**src/rtl/fetch_unit_if.sv**
```systemverilog
`default_nettype none
// ============================================================================
// Module   : fetch_unit_if
// Brief    : Fetch-stage bus: instruction memory port, decode handshake,
//            branch redirect and halt status.
// Revision : 1.0 - initial release
// ============================================================================
interface fetch_unit_if #(
    parameter int ADDR_W = 10
);
    logic [ADDR_W-1:0] imem_addr;
    logic              imem_rd_en;
    logic [31:0]       imem_rdata;
    logic [31:0]       instr;
    logic [ADDR_W-1:0] instr_pc;
    logic              instr_valid;
    logic              instr_ready;
    logic              branch_taken;
    logic [ADDR_W-1:0] branch_target;
    logic              halted;

    modport master (
        output imem_addr,
        output imem_rd_en,
        input  imem_rdata,
        output instr,
        output instr_pc,
        output instr_valid,
        input  instr_ready,
        input  branch_taken,
        input  branch_target,
        output halted
    );

    modport slave (
        input  imem_addr,
        input  imem_rd_en,
        output imem_rdata,
        input  instr,
        input  instr_pc,
        input  instr_valid,
        output instr_ready,
        output branch_taken,
        output branch_target,
        input  halted
    );
endinterface
`default_nettype wire

```
**src/rtl/fetch_unit.sv**
```systemverilog
`default_nettype none
// ============================================================================
// Module   : fetch_unit
// Brief    : PC, synchronous imem reads, output + skid register toward
//            decode, branch redirect and HALT stop.
// Revision : 1.0 - initial release
// ============================================================================
module fetch_unit #(
    parameter int ADDR_W   = 10,
    parameter int RESET_PC = 0
) (
    input  logic          clk,
    input  logic          rst_n,
    fetch_unit_if.master  bus
);
    localparam logic [5:0]        c_OP_HALT  = 6'b111111;
    localparam logic [0:0]        c_ST_RUN   = 1'b0;
    localparam logic [0:0]        c_ST_HALT  = 1'b1;
    localparam logic [ADDR_W-1:0] c_RESET_PC = ADDR_W'(RESET_PC);

    logic [0:0]        r_state;
    logic [ADDR_W-1:0] r_pc;
    logic              r_inflight;
    logic [ADDR_W-1:0] r_inflight_pc;
    logic [31:0]       r_instr;
    logic [ADDR_W-1:0] r_instr_pc;
    logic              r_instr_valid;
    logic [31:0]       r_skid;
    logic [ADDR_W-1:0] r_skid_pc;
    logic              r_skid_valid;
    logic              r_halted;

    logic w_run;
    logic w_rd_en;
    logic w_redirect;
    logic w_resp;
    logic w_out_free;
    logic w_resp_kept;
    logic w_replay;
    logic w_resp_halt;

    always_comb begin
        w_run       = (r_state == c_ST_RUN);
        w_rd_en     = rst_n && w_run && !r_skid_valid;
        w_redirect  = w_run && bus.branch_taken;
        w_resp      = r_inflight && !w_redirect;
        w_out_free  = !r_instr_valid || bus.instr_ready;
        w_resp_kept = w_resp && (w_out_free || !r_skid_valid);
        // The word issued in the cycle the skid filled has nowhere to land
        // if decode is still stalled; it is dropped and fetched again.
        w_replay    = w_resp && !w_out_free && r_skid_valid;
        w_resp_halt = w_resp_kept && (bus.imem_rdata[31:26] == c_OP_HALT);
    end

    always_ff @(posedge clk) begin
        if (!rst_n) begin
            r_state       <= c_ST_RUN;
            r_pc          <= c_RESET_PC;
            r_inflight    <= 1'b0;
            r_inflight_pc <= '0;
            r_instr       <= '0;
            r_instr_pc    <= '0;
            r_instr_valid <= 1'b0;
            r_skid        <= '0;
            r_skid_pc     <= '0;
            r_skid_valid  <= 1'b0;
            r_halted      <= 1'b0;
        end else if (w_redirect) begin
            r_pc          <= bus.branch_target;
            r_inflight    <= 1'b0;
            r_instr_valid <= 1'b0;
            r_skid_valid  <= 1'b0;
        end else begin
            r_inflight <= w_rd_en && !w_resp_halt;
            if (w_rd_en) begin
                r_inflight_pc <= r_pc;
                r_pc          <= r_pc + ADDR_W'(1);
            end
            if (w_replay) begin
                r_pc <= r_inflight_pc;
            end

            if (w_out_free) begin
                if (r_skid_valid) begin
                    r_instr       <= r_skid;
                    r_instr_pc    <= r_skid_pc;
                    r_instr_valid <= 1'b1;
                    r_skid_valid  <= w_resp;
                    if (w_resp) begin
                        r_skid    <= bus.imem_rdata;
                        r_skid_pc <= r_inflight_pc;
                    end
                end else if (w_resp) begin
                    r_instr       <= bus.imem_rdata;
                    r_instr_pc    <= r_inflight_pc;
                    r_instr_valid <= 1'b1;
                end else begin
                    r_instr_valid <= 1'b0;
                end
            end else if (w_resp && !r_skid_valid) begin
                r_skid       <= bus.imem_rdata;
                r_skid_pc    <= r_inflight_pc;
                r_skid_valid <= 1'b1;
            end

            if (w_resp_halt) begin
                r_state  <= c_ST_HALT;
                r_halted <= 1'b1;
            end
        end
    end

    assign bus.imem_addr   = r_pc;
    assign bus.imem_rd_en  = w_rd_en;
    assign bus.instr       = r_instr;
    assign bus.instr_pc    = r_instr_pc;
    assign bus.instr_valid = r_instr_valid;
    assign bus.halted      = r_halted;

endmodule
`default_nettype wire

```
**src/flat_wrapper.sv**
```systemverilog
// flat-port wrapper written by rule: the top's interface ports become plain ports
module fetch_unit_flat 
#(
    parameter int ADDR_W   = 10,
    parameter int RESET_PC = 0
)
  (clk, rst_n, bus_imem_addr, bus_imem_rd_en, bus_imem_rdata, bus_instr, bus_instr_pc, bus_instr_valid, bus_instr_ready, bus_branch_taken, bus_branch_target, bus_halted);
  fetch_unit_if #(.ADDR_W(ADDR_W)) bus_i ();
  input  logic clk;
  input  logic rst_n;
  output wire logic [$bits(bus_i.imem_addr)-1:0] bus_imem_addr;
  output wire logic [$bits(bus_i.imem_rd_en)-1:0] bus_imem_rd_en;
  input wire logic [$bits(bus_i.imem_rdata)-1:0] bus_imem_rdata;
  output wire logic [$bits(bus_i.instr)-1:0] bus_instr;
  output wire logic [$bits(bus_i.instr_pc)-1:0] bus_instr_pc;
  output wire logic [$bits(bus_i.instr_valid)-1:0] bus_instr_valid;
  input wire logic [$bits(bus_i.instr_ready)-1:0] bus_instr_ready;
  input wire logic [$bits(bus_i.branch_taken)-1:0] bus_branch_taken;
  input wire logic [$bits(bus_i.branch_target)-1:0] bus_branch_target;
  output wire logic [$bits(bus_i.halted)-1:0] bus_halted;
  assign bus_imem_addr = bus_i.imem_addr;
  assign bus_imem_rd_en = bus_i.imem_rd_en;
  assign bus_i.imem_rdata = bus_imem_rdata;
  assign bus_instr = bus_i.instr;
  assign bus_instr_pc = bus_i.instr_pc;
  assign bus_instr_valid = bus_i.instr_valid;
  assign bus_i.instr_ready = bus_instr_ready;
  assign bus_i.branch_taken = bus_branch_taken;
  assign bus_i.branch_target = bus_branch_target;
  assign bus_halted = bus_i.halted;
  fetch_unit #(.ADDR_W(ADDR_W), .RESET_PC(RESET_PC)) u_core (.clk(clk), .rst_n(rst_n), .bus(bus_i));
endmodule
```
**config.mk**
```make
export PLATFORM = ihp-sg13g2
export DESIGN_NAME = fetch_unit_flat
export DESIGN_NICKNAME = d
export VERILOG_FILES = /design/src/rtl/fetch_unit_if.sv /design/src/rtl/fetch_unit.sv /design/src/flat_wrapper.sv
export SDC_FILE = /design/constraint.sdc
export NUM_CORES = 1
export LEC_CHECK = 0
export BUFFER_PORTS_ARGS = -buffer_cell sg13g2_buf_1
export CAP_MARGIN = 20
export CORE_MARGIN = 20
export CORE_UTILIZATION = 32
export DETAILED_ROUTE_END_ITERATION = 16
export GPL_ROUTABILITY_DRIVEN = 0
export PLACE_DENSITY = 0.53
export SLEW_MARGIN = 40
export SYNTH_ARGS = -nofsm -noshare
export SYNTH_HDL_FRONTEND = slang
export SYNTH_SLANG_ARGS = --single-unit
```
**constraint.sdc**
```tcl
create_clock -name clk -period 1.1 [get_ports clk]
set_input_delay 0.165 -clock clk [delete_from_list [all_inputs] [get_ports clk]]
set_output_delay 0.165 -clock clk [all_outputs]
set_load 0.02 [all_outputs]
```
**Word-level counts from Yosys, hierarchy flattened**

Index checks and enable logic that the tools add are counted.
Widths: inputs -> output; s select.

- Register bits after elaboration: 108
- Logic and storage cells: 60
- Input bits: 46

- Add/sub/neg operators: 1
- Muxes and demuxes: 18
- Equal/unequal tests: 3
- Bitwise operators: 3
- Reductions and logical operators: 25

Operators by type and width:

| kind | number |
|---|---|
| $mux 32 | 5 |
| $mux 10 | 8 |
| $add 10x1->10 const B | 1 |
| $logic_and 1x1->1 | 10 |
| $eq 6x6->1 const B | 1 |
| $logic_not 1->1 | 5 |
| $mux 1 | 5 |
| $ne 2x1->1 const B | 2 |
| $reduce_and 2->1 | 2 |
| $reduce_and 4->1 | 1 |
| $reduce_bool 2->1 | 2 |
| $not 1->1 | 3 |
| $reduce_and 3->1 | 1 |
| $reduce_bool 3->1 | 1 |
| $logic_or 1x1->1 | 2 |
| $reduce_or 2->1 | 1 |

**Logic depth before layout (Yosys ltp)**

Gate-level depths: netlist of run 1.

- Depth in word-level cells: 8
- Depth in mapped cells: 8

**Worst setup path before layout of run 1**

Ideal clock, no wire load.

- Path kind: reg-to-reg
- Start point: register u_core.r_state
- End point: register u_core.r_pc[0] (netlist: u_core.bus.imem_addr[0])
- Stages on the path, launching flop included: 9
- Arrival time: 1.036 ns
- Period minus slack after synthesis: 1.174 ns
- Required time: 0.962 ns
- Slack: -0.074 ns
- Buffers on the path: 3
- Library setup time: 0.138 ns
- Path through: dfrbpq_1 > buf_2 > nand2b_1 > buf_4 > nand4_1 > buf_2 > mux2_1 > nand2_1 > a221oi_1

- Word-level cells in the longest chain between the ends: 8

RTL lines:

| element | line | text |
|---|---|---|
| from (decl) | fetch_unit.sv:21 | `logic [0:0] r_state;` |
| from (signal assigned) | fetch_unit.sv:57 | `r_state <= c_ST_RUN;` |
| from (signal assigned) | fetch_unit.sv:107 | `r_state <= c_ST_HALT;` |
| $not 1->1 * | fetch_unit.sv:43 | `w_run = (r_state == c_ST_RUN);` |
| $logic_and 1x1->1 | fetch_unit.sv:45 | `w_redirect = w_run && bus.branch_taken;` |
| $logic_not 1->1 | fetch_unit.sv:46 | `w_resp = r_inflight && !w_redirect;` |
| $logic_and 1x1->1 | fetch_unit.sv:46 |  |
| $logic_and 1x1->1 (2 in a row) | fetch_unit.sv:51 | `w_replay = w_resp && !w_out_free && r_skid_valid;` |
| $mux 10 | fetch_unit.sv:79 | `if (w_replay) begin` |
| $mux 10 | fetch_unit.sv:68 | `end else if (w_redirect) begin` |
| to (signal assigned) | fetch_unit.sv:69 | `r_pc <= bus.branch_target;` |
| to (signal assigned) | fetch_unit.sv:77 | `r_pc <= r_pc + ADDR_W'(1);` |
| to (signal assigned) | fetch_unit.sv:80 | `r_pc <= r_inflight_pc;` |
| to (decl) | fetch_unit.sv:22 | `logic [ADDR_W-1:0] r_pc;` |

Mark *: on every way between the ends. The rest lies on a longest branch, timed or not.
A chain may end at the register's enable or synchronous reset.

**Worst setup path after layout of run 1**

- Start point: register u_core.r_instr_valid (netlist: u_core.bus.instr_valid)
- End point: register u_core.r_skid_pc[8]

- Word-level cells in the longest chain between the ends: 4

RTL lines:

| element | line | text |
|---|---|---|
| from (decl) | fetch_unit.sv:27 | `logic r_instr_valid;` |
| from (signal assigned) | fetch_unit.sv:63 | `r_instr_valid <= 1'b0;` |
| from (signal assigned) | fetch_unit.sv:71 | `r_instr_valid <= 1'b0;` |
| from (signal assigned) | fetch_unit.sv:87 | `r_instr_valid <= 1'b1;` |
| $logic_not 1->1 * | fetch_unit.sv:47 | `w_out_free = !r_instr_valid \|\| bus.instr_ready;` |
| $logic_or 1x1->1 * | fetch_unit.sv:47 |  |
| $ne 2x1->1 (no line) or $reduce_bool 2->1 (tied branches) | n/a |  |
| $reduce_and 4->1 (no line) | n/a |  |
| to (signal assigned) | fetch_unit.sv:91 | `r_skid_pc <= r_inflight_pc;` |
| to (signal assigned) | fetch_unit.sv:102 | `r_skid_pc <= r_inflight_pc;` |
| to (decl) | fetch_unit.sv:29 | `logic [ADDR_W-1:0] r_skid_pc;` |

Marked as above.

==> results of run 1 <==
-- cells in the mapped netlist, types with 4 or more instances --
library cell,count
buf_8,5
dfrbpq_1,108
o21ai_1,51
a221oi_1,4
nand4_1,6
xnor2_1,5
buf_2,14
nor2b_1,40
and2_1,53
inv_1,8
nand2_1,51
mux2_1,53
buf_4,4
a21oi_1,62
nor2_1,53
nor3_1,6
buf_1,25
-- final timing paths --
| check | cells after the start | end | start | slack [ns] |
|---|---|---|---|---|
| hold reg to reg | 2 | u_core.bus.instr[11]$_SDFFE_PN0P_ | u_core.bus.instr[11]$_SDFFE_PN0P_ | 0.33 |
| setup reg to reg | 8 | u_core.r_skid_pc[8]$_SDFFE_PN0P_ | u_core.bus.instr_valid$_SDFFE_PP0P_ | -0.03 |
| hold / removal | 3 | u_core.bus.imem_addr[1]$_SDFFE_PN0P_ | bus_branch_target[1] | 0.04 |
| setup / recovery | 8 | u_core.r_skid_pc[8]$_SDFFE_PN0P_ | u_core.bus.instr_valid$_SDFFE_PP0P_ | -0.03 |
-- stage by stage --
step,util [%],power [W]
finish,44.6,0.00966
global route,44.6,0.00999
CTS,43.8,0.00974
detailed placement,40.2,0.00617
global placement,40.2,0.00616
floorplan,-,0.00591
-- final cells by class --
type | instances | area [sq um]
clock inverter | 4 | 21.8
multi-input combinational | 407 | 4190
tie | 108 | 784
fill | 1805 | 16600
sequential | 108 | 5300
inverter | 8 | 43.5
clock buffer | 28 | 829
timing repair buffer | 213 | 2140
-- sequential cells by signal, summed over array words and instances (netlist names) --
signal,count
u_core.bus.imem_addr,10
u_core.bus.instr,32
u_core.bus.instr_pc,10
u_core.bus.instr_valid,1
u_core.r_inflight,1
u_core.r_inflight_pc,10
u_core.r_skid,32
u_core.r_skid_pc,10
u_core.r_skid_valid,1
u_core.r_state,1
-- cell families (layout without fill, tap and decap cells) --
kind of cell / count (synthesis) / count (layout)
buffers and inverters: 56 / 253
xor gates and xnor gates: 7 / 7
muxes: 53 / 53
AOI/OAI and AO/OA: 123 / 123
DFF: 108 / 108
and+or+nand+nor: 224 / 224
other: 1 / 108
-- worst max-delay path, stage by stage, from the launching register on --
cell      delay, ns
dfrbpq_2       0.18
nor2b_2        0.13
xnor2_1        0.09
nor3_2         0.09
buf_2          0.10
buf_8          0.09
buf_16         0.08
mux2_1         0.16
and2_1         0.08
-- power breakdown --
group,internal (W),total [W],switching (W)
registers,0.00546,0.00551,0.0000489
clock network,0.00230,0.00351,0.00121
logic,0.000262,0.000639,0.000377
-- per-layer routing --
layer   vias to the layer above  GRT usage, %  wire [um]
Metal3                       46          10.1       9600
Metal2                     1981          14.8      11500
Metal5                        -             0          0
Metal1                     2493             -          -
Metal4                        0             0        214
-- timing repair --
item                       4_1_cts  5_1_grt
setup endpoints to repair       85      100
cloned                           0        0
setup buffers                    5        9
pin swaps                        3       10
gates resized for setup         20       32
==> results.cfg, run 1 <==
[finish]
final_common_cell = buf_1
area_delta_synth_final_pct = 34.0
final_cells = 876
fin_nets = 909
drive_above_1_share_pct = 11.4
layout_common_cells = buf_1, tiehi, dfrbpq_1
final_area_sq_um = 13300
antenna_cells = 0

[die]
num_rows = 45
taps = 0
die_y_um = 216
initial_core_util_pct = 33.2
core_area_sq_um = 29900
die_w_um = 216
dieArea_sq_um = 46700
io_pins = 101

[logic_synthesis]
synthesis.area_sq_um = 9940
synth_top_area_cell = dfrbpq_1
synthXorXnorAreaFrac_pct = 1.02
yosys_warnings = 1
synth_top_area_share_pct = 53.3
ys_ff_latch = 108
synth_comb_area_leader = simple AND/OR/NAND/NOR gates
synth_compound_area_share_pct = 11.6
postSynthAreaPerCell_sq_um = 17.4
syn_inst = 572
ys_seq_area_share_pct = 53.3
muxShareOfSynthArea_pct = 9.68
synth.area.top_cells = dfrbpq_1, mux2_1, a21oi_1
synth-simple-area-share_pct = 19.0
synth_ff_type = dfrbpq_1
ys_types = 31

[timing]
drv_fanout = 1
layout_setup_ws_ns = -0.0271
tightest_slew_ns = 0.239
hold_viol_final = 0
fmax_ghz = 0.887
slew_headroom_pct = 90.5
rsz0062_at_grt = yes
skew_ns = 0.00319
timing.final.crit_share_pct = 102
drv_slew = 0
fin_hold_ws_ns = 0.0367
final-setup-viol-count = 46
min_period_ns = 1.13
fin_setup_tns_ns = -0.757

[global_routing]
grt_first_pass_wirelength_um = 32700
grt-ovfl-total = 0
track_usage_pct = 6.10
antenna_found_initial = 0
grt_pass1_vias = 4768
grt_max_degree = 17

[detailed_routing]
drcViolationCount = 0
vias = 4520
firstDrtPassIters = 4
wl_per_cell_um = 24.4
drt_first_iter_violations = 188
routed_wl_um = 21400
viasPerCell = 5.16
ant_nets = 0

[placement]
dp_cells = 831
numPortBuffers = 100
placed_cell_area_sq_um = 12000
post-dp-hpwl_um = 16800
dp_slack_ns = -0.124

[run]
maxCapViolCount = 0

[clock_network]
clk_latency_ns = 0.30
cts_root_buf = buf_8
cts_tree = done
htree_levels = 4
cts_buffers = 17
cts.sinks = 108
clock_tree.buffer_depth = 2
clkTransAtPathRegs_ns = 0.03
postCtsHoldBufs = 0

[critical_path]
critPathRequiredTime_ns = 1.29
critical_path_peak_fanout = 8
worst_ep_arrival_time_ns = 1.32
cp-end-kind = flip-flop
critPathKind = flip-flop to flip-flop
cp-start-kind = flip-flop

[power]
p_per_area_nw_per_um2 = 725
power.leakage_nw = 1110
vdd_ir_drop_max_v = 0.0128

[run_status]
violations = max-fanout violations, negative setup slack
outcome = finished, violations left

[min_path]
worstHoldPathType = input pin to flip-flop
Note: power is estimated with default switching activity, not from simulation.
==> inputs of run 2 (changes only) <==
--- a/config.mk
+++ b/config.mk
@@ -5,13 +5,15 @@
 export SDC_FILE = /design/constraint.sdc
 export NUM_CORES = 1
 export LEC_CHECK = 0
-export BUFFER_PORTS_ARGS = -buffer_cell sg13g2_buf_1
+export ABC_AREA = 1
 export CAP_MARGIN = 20
 export CORE_MARGIN = 20
 export CORE_UTILIZATION = 32
 export DETAILED_ROUTE_END_ITERATION = 16
+export DONT_BUFFER_PORTS = 1
 export GPL_ROUTABILITY_DRIVEN = 0
-export PLACE_DENSITY = 0.53
+export PLACE_DENSITY = 0.49
+export RECOVER_POWER = 100
 export SLEW_MARGIN = 40
 export SYNTH_ARGS = -nofsm -noshare
 export SYNTH_HDL_FRONTEND = slang
==> run 2 against run 1 <==
  * The flow finishes with violations (negative hold slack, max-fanout violations, negative setup slack)
  * Sequential share of layout area rose by 1.6 points
  * Setup slack improved by 0.017 ns
  * Flip-flop and latch count did not move
  * Register-to-register slack improved by 0.02 ns
  * Largest cell class unchanged
  * Clock power fell by 1%
  * Critical endpoint is now u_core.bus.instr[12]$_SDFFE_PN0P_
  * Clock skew rose by 0.014 ns
  * First-iteration DRC count fell by 20%
  * Power fell by 1.2%
==> results.cfg, run 2 <==
[run_status]
outcome = finished, violations left
violations = negative hold slack, max-fanout violations, negative setup slack

[logic_synthesis]
ys_ff_latch = 108
synth_top_area_cell = dfrbpq_1
synth_compound_area_share_pct = 25.8
postSynthAreaPerCell_sq_um = 15.4
synth-simple-area-share_pct = 8.34
syn_inst = 621
ys_top_cells_by_count = o21ai_1, a21oi_1, dfrbpq_1, inv_1, nand2_1
synth_top_area_share_pct = 55.4
synth_comb_area_leader = compound AO/OA/AOI/OAI gates
yosys.cell_count.top_type = o21ai_1
synth.area.top_cells = dfrbpq_1, o21ai_1, a21oi_1
synth_ff_type = dfrbpq_1
ys_seq_area_share_pct = 55.4
yosys_warnings = 1
synthXorXnorAreaFrac_pct = 0.304
muxShareOfSynthArea_pct = 0
ys_types = 28
synthesis.area_sq_um = 9550

[clock_network]
cts.sinks = 108
cts_tree = done
clk_latency_ns = 0.31
cts_buffers = 17
htree_levels = 4
cts_root_buf = buf_8
clkTransAtPathRegs_ns = 0.03
clock_tree.buffer_depth = 2

[detailed_routing]
firstDrtPassIters = 4
viasPerCell = 5.19
drt_first_iter_violations = 150
wl_per_cell_um = 22.9
wirelength_metal2_um = 11300
metal3_length_um = 8240
vias = 4493
drcViolationCount = 0
routed-wl-metal4_um = 297
ant_nets = 0
routed_wl_um = 19800

[timing]
hold_viol_final = 33
min_period_ns = 1.11
timing.final.crit_share_pct = 101
fin_setup_tns_ns = -0.0322
rsz0062_at_grt = yes
drv_fanout = 1
drv_slew = 0
tightest_slew_ns = 0.216
fin_hold_ws_ns = -0.0342
final-setup-viol-count = 7
fmax_ghz = 0.901
skew_ns = 0.0174
slew_headroom_pct = 91.4
layout_setup_ws_ns = -0.00960

[placement]
numPortBuffers = 0
post-dp-hpwl_um = 14600
placed_cell_area_sq_um = 10800

[die]
initial_core_util_pct = 32.6
taps = 0
dieArea_sq_um = 45300
io_pins = 101
die_w_um = 213
core_area_sq_um = 29300
die_y_um = 213
num_rows = 45

[critical_path]
cp-start-kind = flip-flop
worst_ep_arrival_time_ns = 1.30
critical_path_peak_fanout = 8
critPathRequiredTime_ns = 1.29
critPathKind = flip-flop to flip-flop
cp-end-kind = flip-flop

[finish]
antenna_cells = 0
drive_above_1_share_pct = 11.2
area_delta_synth_final_pct = 33.9
final_core_util_pct = 43.6
final_common_cell = o21ai_1
seqCellArea_sq_um = 5300
fin_nets = 898
layout_common_cells = o21ai_1, tiehi, a21oi_1
final_area_sq_um = 12800
fill_cells = 1826
multi_input_area_sq_um = 3360

[run]
maxCapViolCount = 0

[global_routing]
antenna_found_initial = 0
grt_max_degree = 41
grt-ovfl-total = 0
grt_first_pass_wirelength_um = 30100
track_usage_pct = 5.82
grt_pass1_vias = 4589

[power]
power.leakage_nw = 1100
p_per_area_nw_per_um2 = 746
vdd_ir_drop_max_v = 0.00630
power_w = 0.00954

[min_path]
worstHoldPathType = input pin to flip-flop
## run 2: cell types whose count changed after synthesis, moves of 5 or more
cell / change
inv_1: +88
o21ai_1: +96
nor2b_1: -38
nand4_1: -5
nand2_1: +12
and2_1: -52
mux2_1: -53
a21oi_1: +53
nor2_1: -45
nor3_1: -5
## run 2: final timing paths
path | from | end | slack, ns | cells after the start
max | u_core.r_state$_SDFFE_PN0P_ | u_core.bus.instr[12]$_SDFFE_PN0P_ | -0.01 | 10
min | rst_n | u_core.r_inflight_pc[2]$_SDFFE_PN0P_ | -0.03 | 2
max reg2reg | u_core.r_state$_SDFFE_PN0P_ | u_core.bus.instr[12]$_SDFFE_PN0P_ | -0.01 | 10
min reg2reg | u_core.r_inflight$_SDFF_PP0_ | u_core.bus.instr_valid$_SDFFE_PP0P_ | 0.31 | 2
## run 2: report_power, final
part,internal [W],switching (W),total [W]
registers,0.00546,0.0000792,0.00554
logic,0.000234,0.000295,0.000529
clock network,0.00230,0.00116,0.00347
total,0.00800,0.00154,0.00954
## run 2: per-stage QoR
step | setup WS [ns] | std cells
2_1_floorplan | -0.0330 | 728
3_3_place_gp | -0.115 | 775
3_5_place_dp | -0.122 | 775
4_1_cts | 0.00418 | 849
5_1_grt | -0.104 | 865
6_report | -0.00960 | 865
## run 2: critical path, stage by stage (launching register included)
cell and delay [ns]:
dfrbpq_2 0.19, inv_2 0.03, nand2_2 0.04, buf_1 0.09
buf_8 0.09, nand3_1 0.08, buf_2 0.13, buf_8 0.11
buf_2 0.11, o21ai_1 0.10, a21oi_1 0.05
## run 2: logic make-up after synthesis
family                    count (synthesis)
AOI/OAI and AO/OA                       269
buffers and inverters                   144
DFF                                     108
and+or+nand+nor                          97
xor gates and xnor gates                  2
other                                     1
## run 2: cell type report
type	instances	share of cell area [%]
clock buffer	28	6.48
clock inverter	4	0.170
inverter	99	4.27
multi-input combinational	368	26.3
sequential	108	41.4
tie	108	6.13
timing repair buffer	150	15.3
## run 2: per-layer routing
layer   GRT usage [%]  vias up  share of wire (%)
Metal2           15.0     1915                 57
Metal4              0        0                1.5
Metal1              -     2517                  -
Metal3           8.93       61                 42
Metal5              0        -                  0
## run 2: repair_timing
item | 4_1_cts | 5_1_grt
resized for setup | 13 | 40
pin swaps | 3 | 11
hold buffers | 37 | 1
hold endpoints to repair | 35 | 1
setup buffers | 5 | 8
setup endpoints to repair | 76 | 66
gates cloned | 0 | 0
==> inputs of run 3 (changes only) <==
--- a/config.mk
+++ b/config.mk
@@ -8,11 +8,11 @@
 export ABC_AREA = 1
 export CAP_MARGIN = 20
 export CORE_MARGIN = 20
-export CORE_UTILIZATION = 32
+export CORE_UTILIZATION = 40
 export DETAILED_ROUTE_END_ITERATION = 16
 export DONT_BUFFER_PORTS = 1
 export GPL_ROUTABILITY_DRIVEN = 0
-export PLACE_DENSITY = 0.49
+export PLACE_DENSITY = 0.58
 export RECOVER_POWER = 100
 export SLEW_MARGIN = 40
 export SYNTH_ARGS = -nofsm -noshare
==> run 3 against run 2 <==
  * The flow still finishes with violations (negative hold slack, max-fanout violations, negative setup slack)
  * Sequential power hardly changed
  * Wire length is 0.99% higher
  * Via count grew 4.8%
  * Maximum frequency down 1.4%
  * Combinational power rose by 5.5%
  * Critical path depth increased by 1
  * Flip-flop and latch count is the same
  * Core utilization rose by 13 points
  * Die area fell by 16%
  * Clock power about the same
  * Sequential share of layout area shrank 1.1 points
  * Cell count is 1.5% higher
  * Critical endpoint is now u_core.bus.instr[18]$_SDFFE_PN0P_
==> results.cfg, run 3 (synthesized netlist as in run 2, its figures left out) <==
[critical_path]
worst_ep_arrival_time_ns = 1.31
critPathRequiredTime_ns = 1.29
cp-start-kind = flip-flop
critPathKind = flip-flop to flip-flop
critical_path_peak_fanout = 8
cp-end-kind = flip-flop

[timing]
min_period_ns = 1.12
slew_headroom_pct = 90.2
layout_setup_ws_ns = -0.0248
drv_fanout = 1
final-setup-viol-count = 13
skew_ns = 0.00807
rsz0062_at_grt = yes
fmax_ghz = 0.889
fin_hold_ws_ns = -0.0247
tightest_slew_ns = 0.246
fin_setup_tns_ns = -0.149
drv_slew = 0
hold_viol_final = 36
timing.final.crit_share_pct = 102

[power]
p_per_area_nw_per_um2 = 728
power.leakage_nw = 721
power_w = 0.00957
vdd_ir_drop_max_v = 0.0144

[detailed_routing]
routed-wl-metal4_um = 388
viasPerCell = 5.36
routed_wl_um = 20000
wl_per_cell_um = 22.8
vias = 4707
metal3_length_um = 8190
firstDrtPassIters = 4
drcViolationCount = 0
drt_first_iter_violations = 240
wirelength_metal2_um = 11500
ant_nets = 0

[clock_network]
cts_buffers = 17
clock_tree.buffer_depth = 2
htree_levels = 4
cts_root_buf = buf_8
cts.sinks = 108
cts_tree = done
clk_latency_ns = 0.31
clkTransAtPathRegs_ns = 0.03

[global_routing]
grt_pass1_vias = 4670
grt_first_pass_wirelength_um = 30200
grt_max_degree = 44
grt-ovfl-total = 0
antenna_found_initial = 0
track_usage_pct = 6.86

[die]
taps = 0
die_w_um = 195
die_y_um = 195
io_pins = 101
core_area_sq_um = 23300
dieArea_sq_um = 37800
initial_core_util_pct = 41.0
num_rows = 40

[run_status]
outcome = finished, violations left
violations = negative hold slack, max-fanout violations, negative setup slack

[placement]
post-dp-hpwl_um = 13700
dp_cells = 775
numPortBuffers = 0

[run]
maxCapViolCount = 0

[finish]
fin_nets = 911
antenna_cells = 0
layout_common_cells = o21ai_1, tiehi, dfrbpq_1
fill_cells = 1278
area_delta_synth_final_pct = 37.7
drive_above_1_share_pct = 12.8
final_cells = 878
multi_input_area_sq_um = 3410
final_common_cell = o21ai_1
seqCellArea_sq_um = 5300

[min_path]
worstHoldPathType = input pin to flip-flop
==> run 3: cell count changes in the layout (fill, tap and decap cells not counted), sizes merged <==
cell | previous run | this run
buf | 140 | 155
dlygate4sd3 | 38 | 36
==> run 3: layout make-up <==
| cell class | instances | area share, % |
|---|---|---|
| tie cells | 108 | 5.96 |
| clock buffers | 28 | 6.31 |
| multi-input cells | 368 | 26.0 |
| clock inverters | 4 | 0.166 |
| inverters | 99 | 4.18 |
| flip-flops and latches | 108 | 40.3 |
| repair buffers | 163 | 17.1 |
==> run 3: critical path: stages (launching register included) <==
cell      delay (ns)
dfrbpq_2        0.19
inv_2           0.03
nand2_2         0.04
nand2_2         0.06
buf_1           0.08
nand2_2         0.03
nand3_1         0.09
buf_2           0.13
buf_16          0.10
buf_16          0.08
o21ai_1         0.12
a21oi_2         0.05
==> run 3: routing by layer <==
layer	GRT usage, %	vias to the layer above	share of wire (%)
Metal1	-	2542	-
Metal3	10.6	94	41
Metal5	0	-	0
Metal4	0.0116	0	1.9
Metal2	17.6	2071	57
==> run 3: through the flow <==
step                util [%]  setup slack, ns  hold WS (ns)  area [sq um]
global route            56.4           -0.107       0.00835         13200
floorplan                  -          -0.0330         0.279         10300
finish                  56.4          -0.0248       -0.0247         13200
CTS                     53.1          0.00139       0.00210         12400
global placement        46.7         -0.00271         0.291         10900
detailed placement      46.7          -0.0734         0.291         10900
==> run 3: worst paths after layout <==
kind | end | cells after the start | slack [ns] | start
max | u_core.bus.instr[18]$_SDFFE_PN0P_ | 11 | -0.02 | u_core.r_state$_SDFFE_PN0P_
min | u_core.r_skid[31]$_SDFFE_PN0P_ | 2 | -0.02 | rst_n
max reg2reg | u_core.bus.instr[18]$_SDFFE_PN0P_ | 11 | -0.02 | u_core.r_state$_SDFFE_PN0P_
min reg2reg | u_core.bus.instr_valid$_SDFFE_PP0P_ | 2 | 0.32 | u_core.r_inflight$_SDFF_PP0_
==> run 3: power breakdown <==
| group | internal [W] | switching [W] | total (W) |
|---|---|---|---|
| clock | 0.00230 | 0.00117 | 0.00347 |
| sequential | 0.00546 | 0.0000811 | 0.00554 |
| combinational | 0.000250 | 0.000307 | 0.000558 |
==> run 3: repair_timing <==
item | CTS | global route
setup endpoints to repair | 20 | 81
gates resized for setup | 6 | 70
setup buffers | 7 | 20
endpoints found under the hold margin | 42 | 0
hold buffers | 36 | 0
pin swaps | 4 | 21
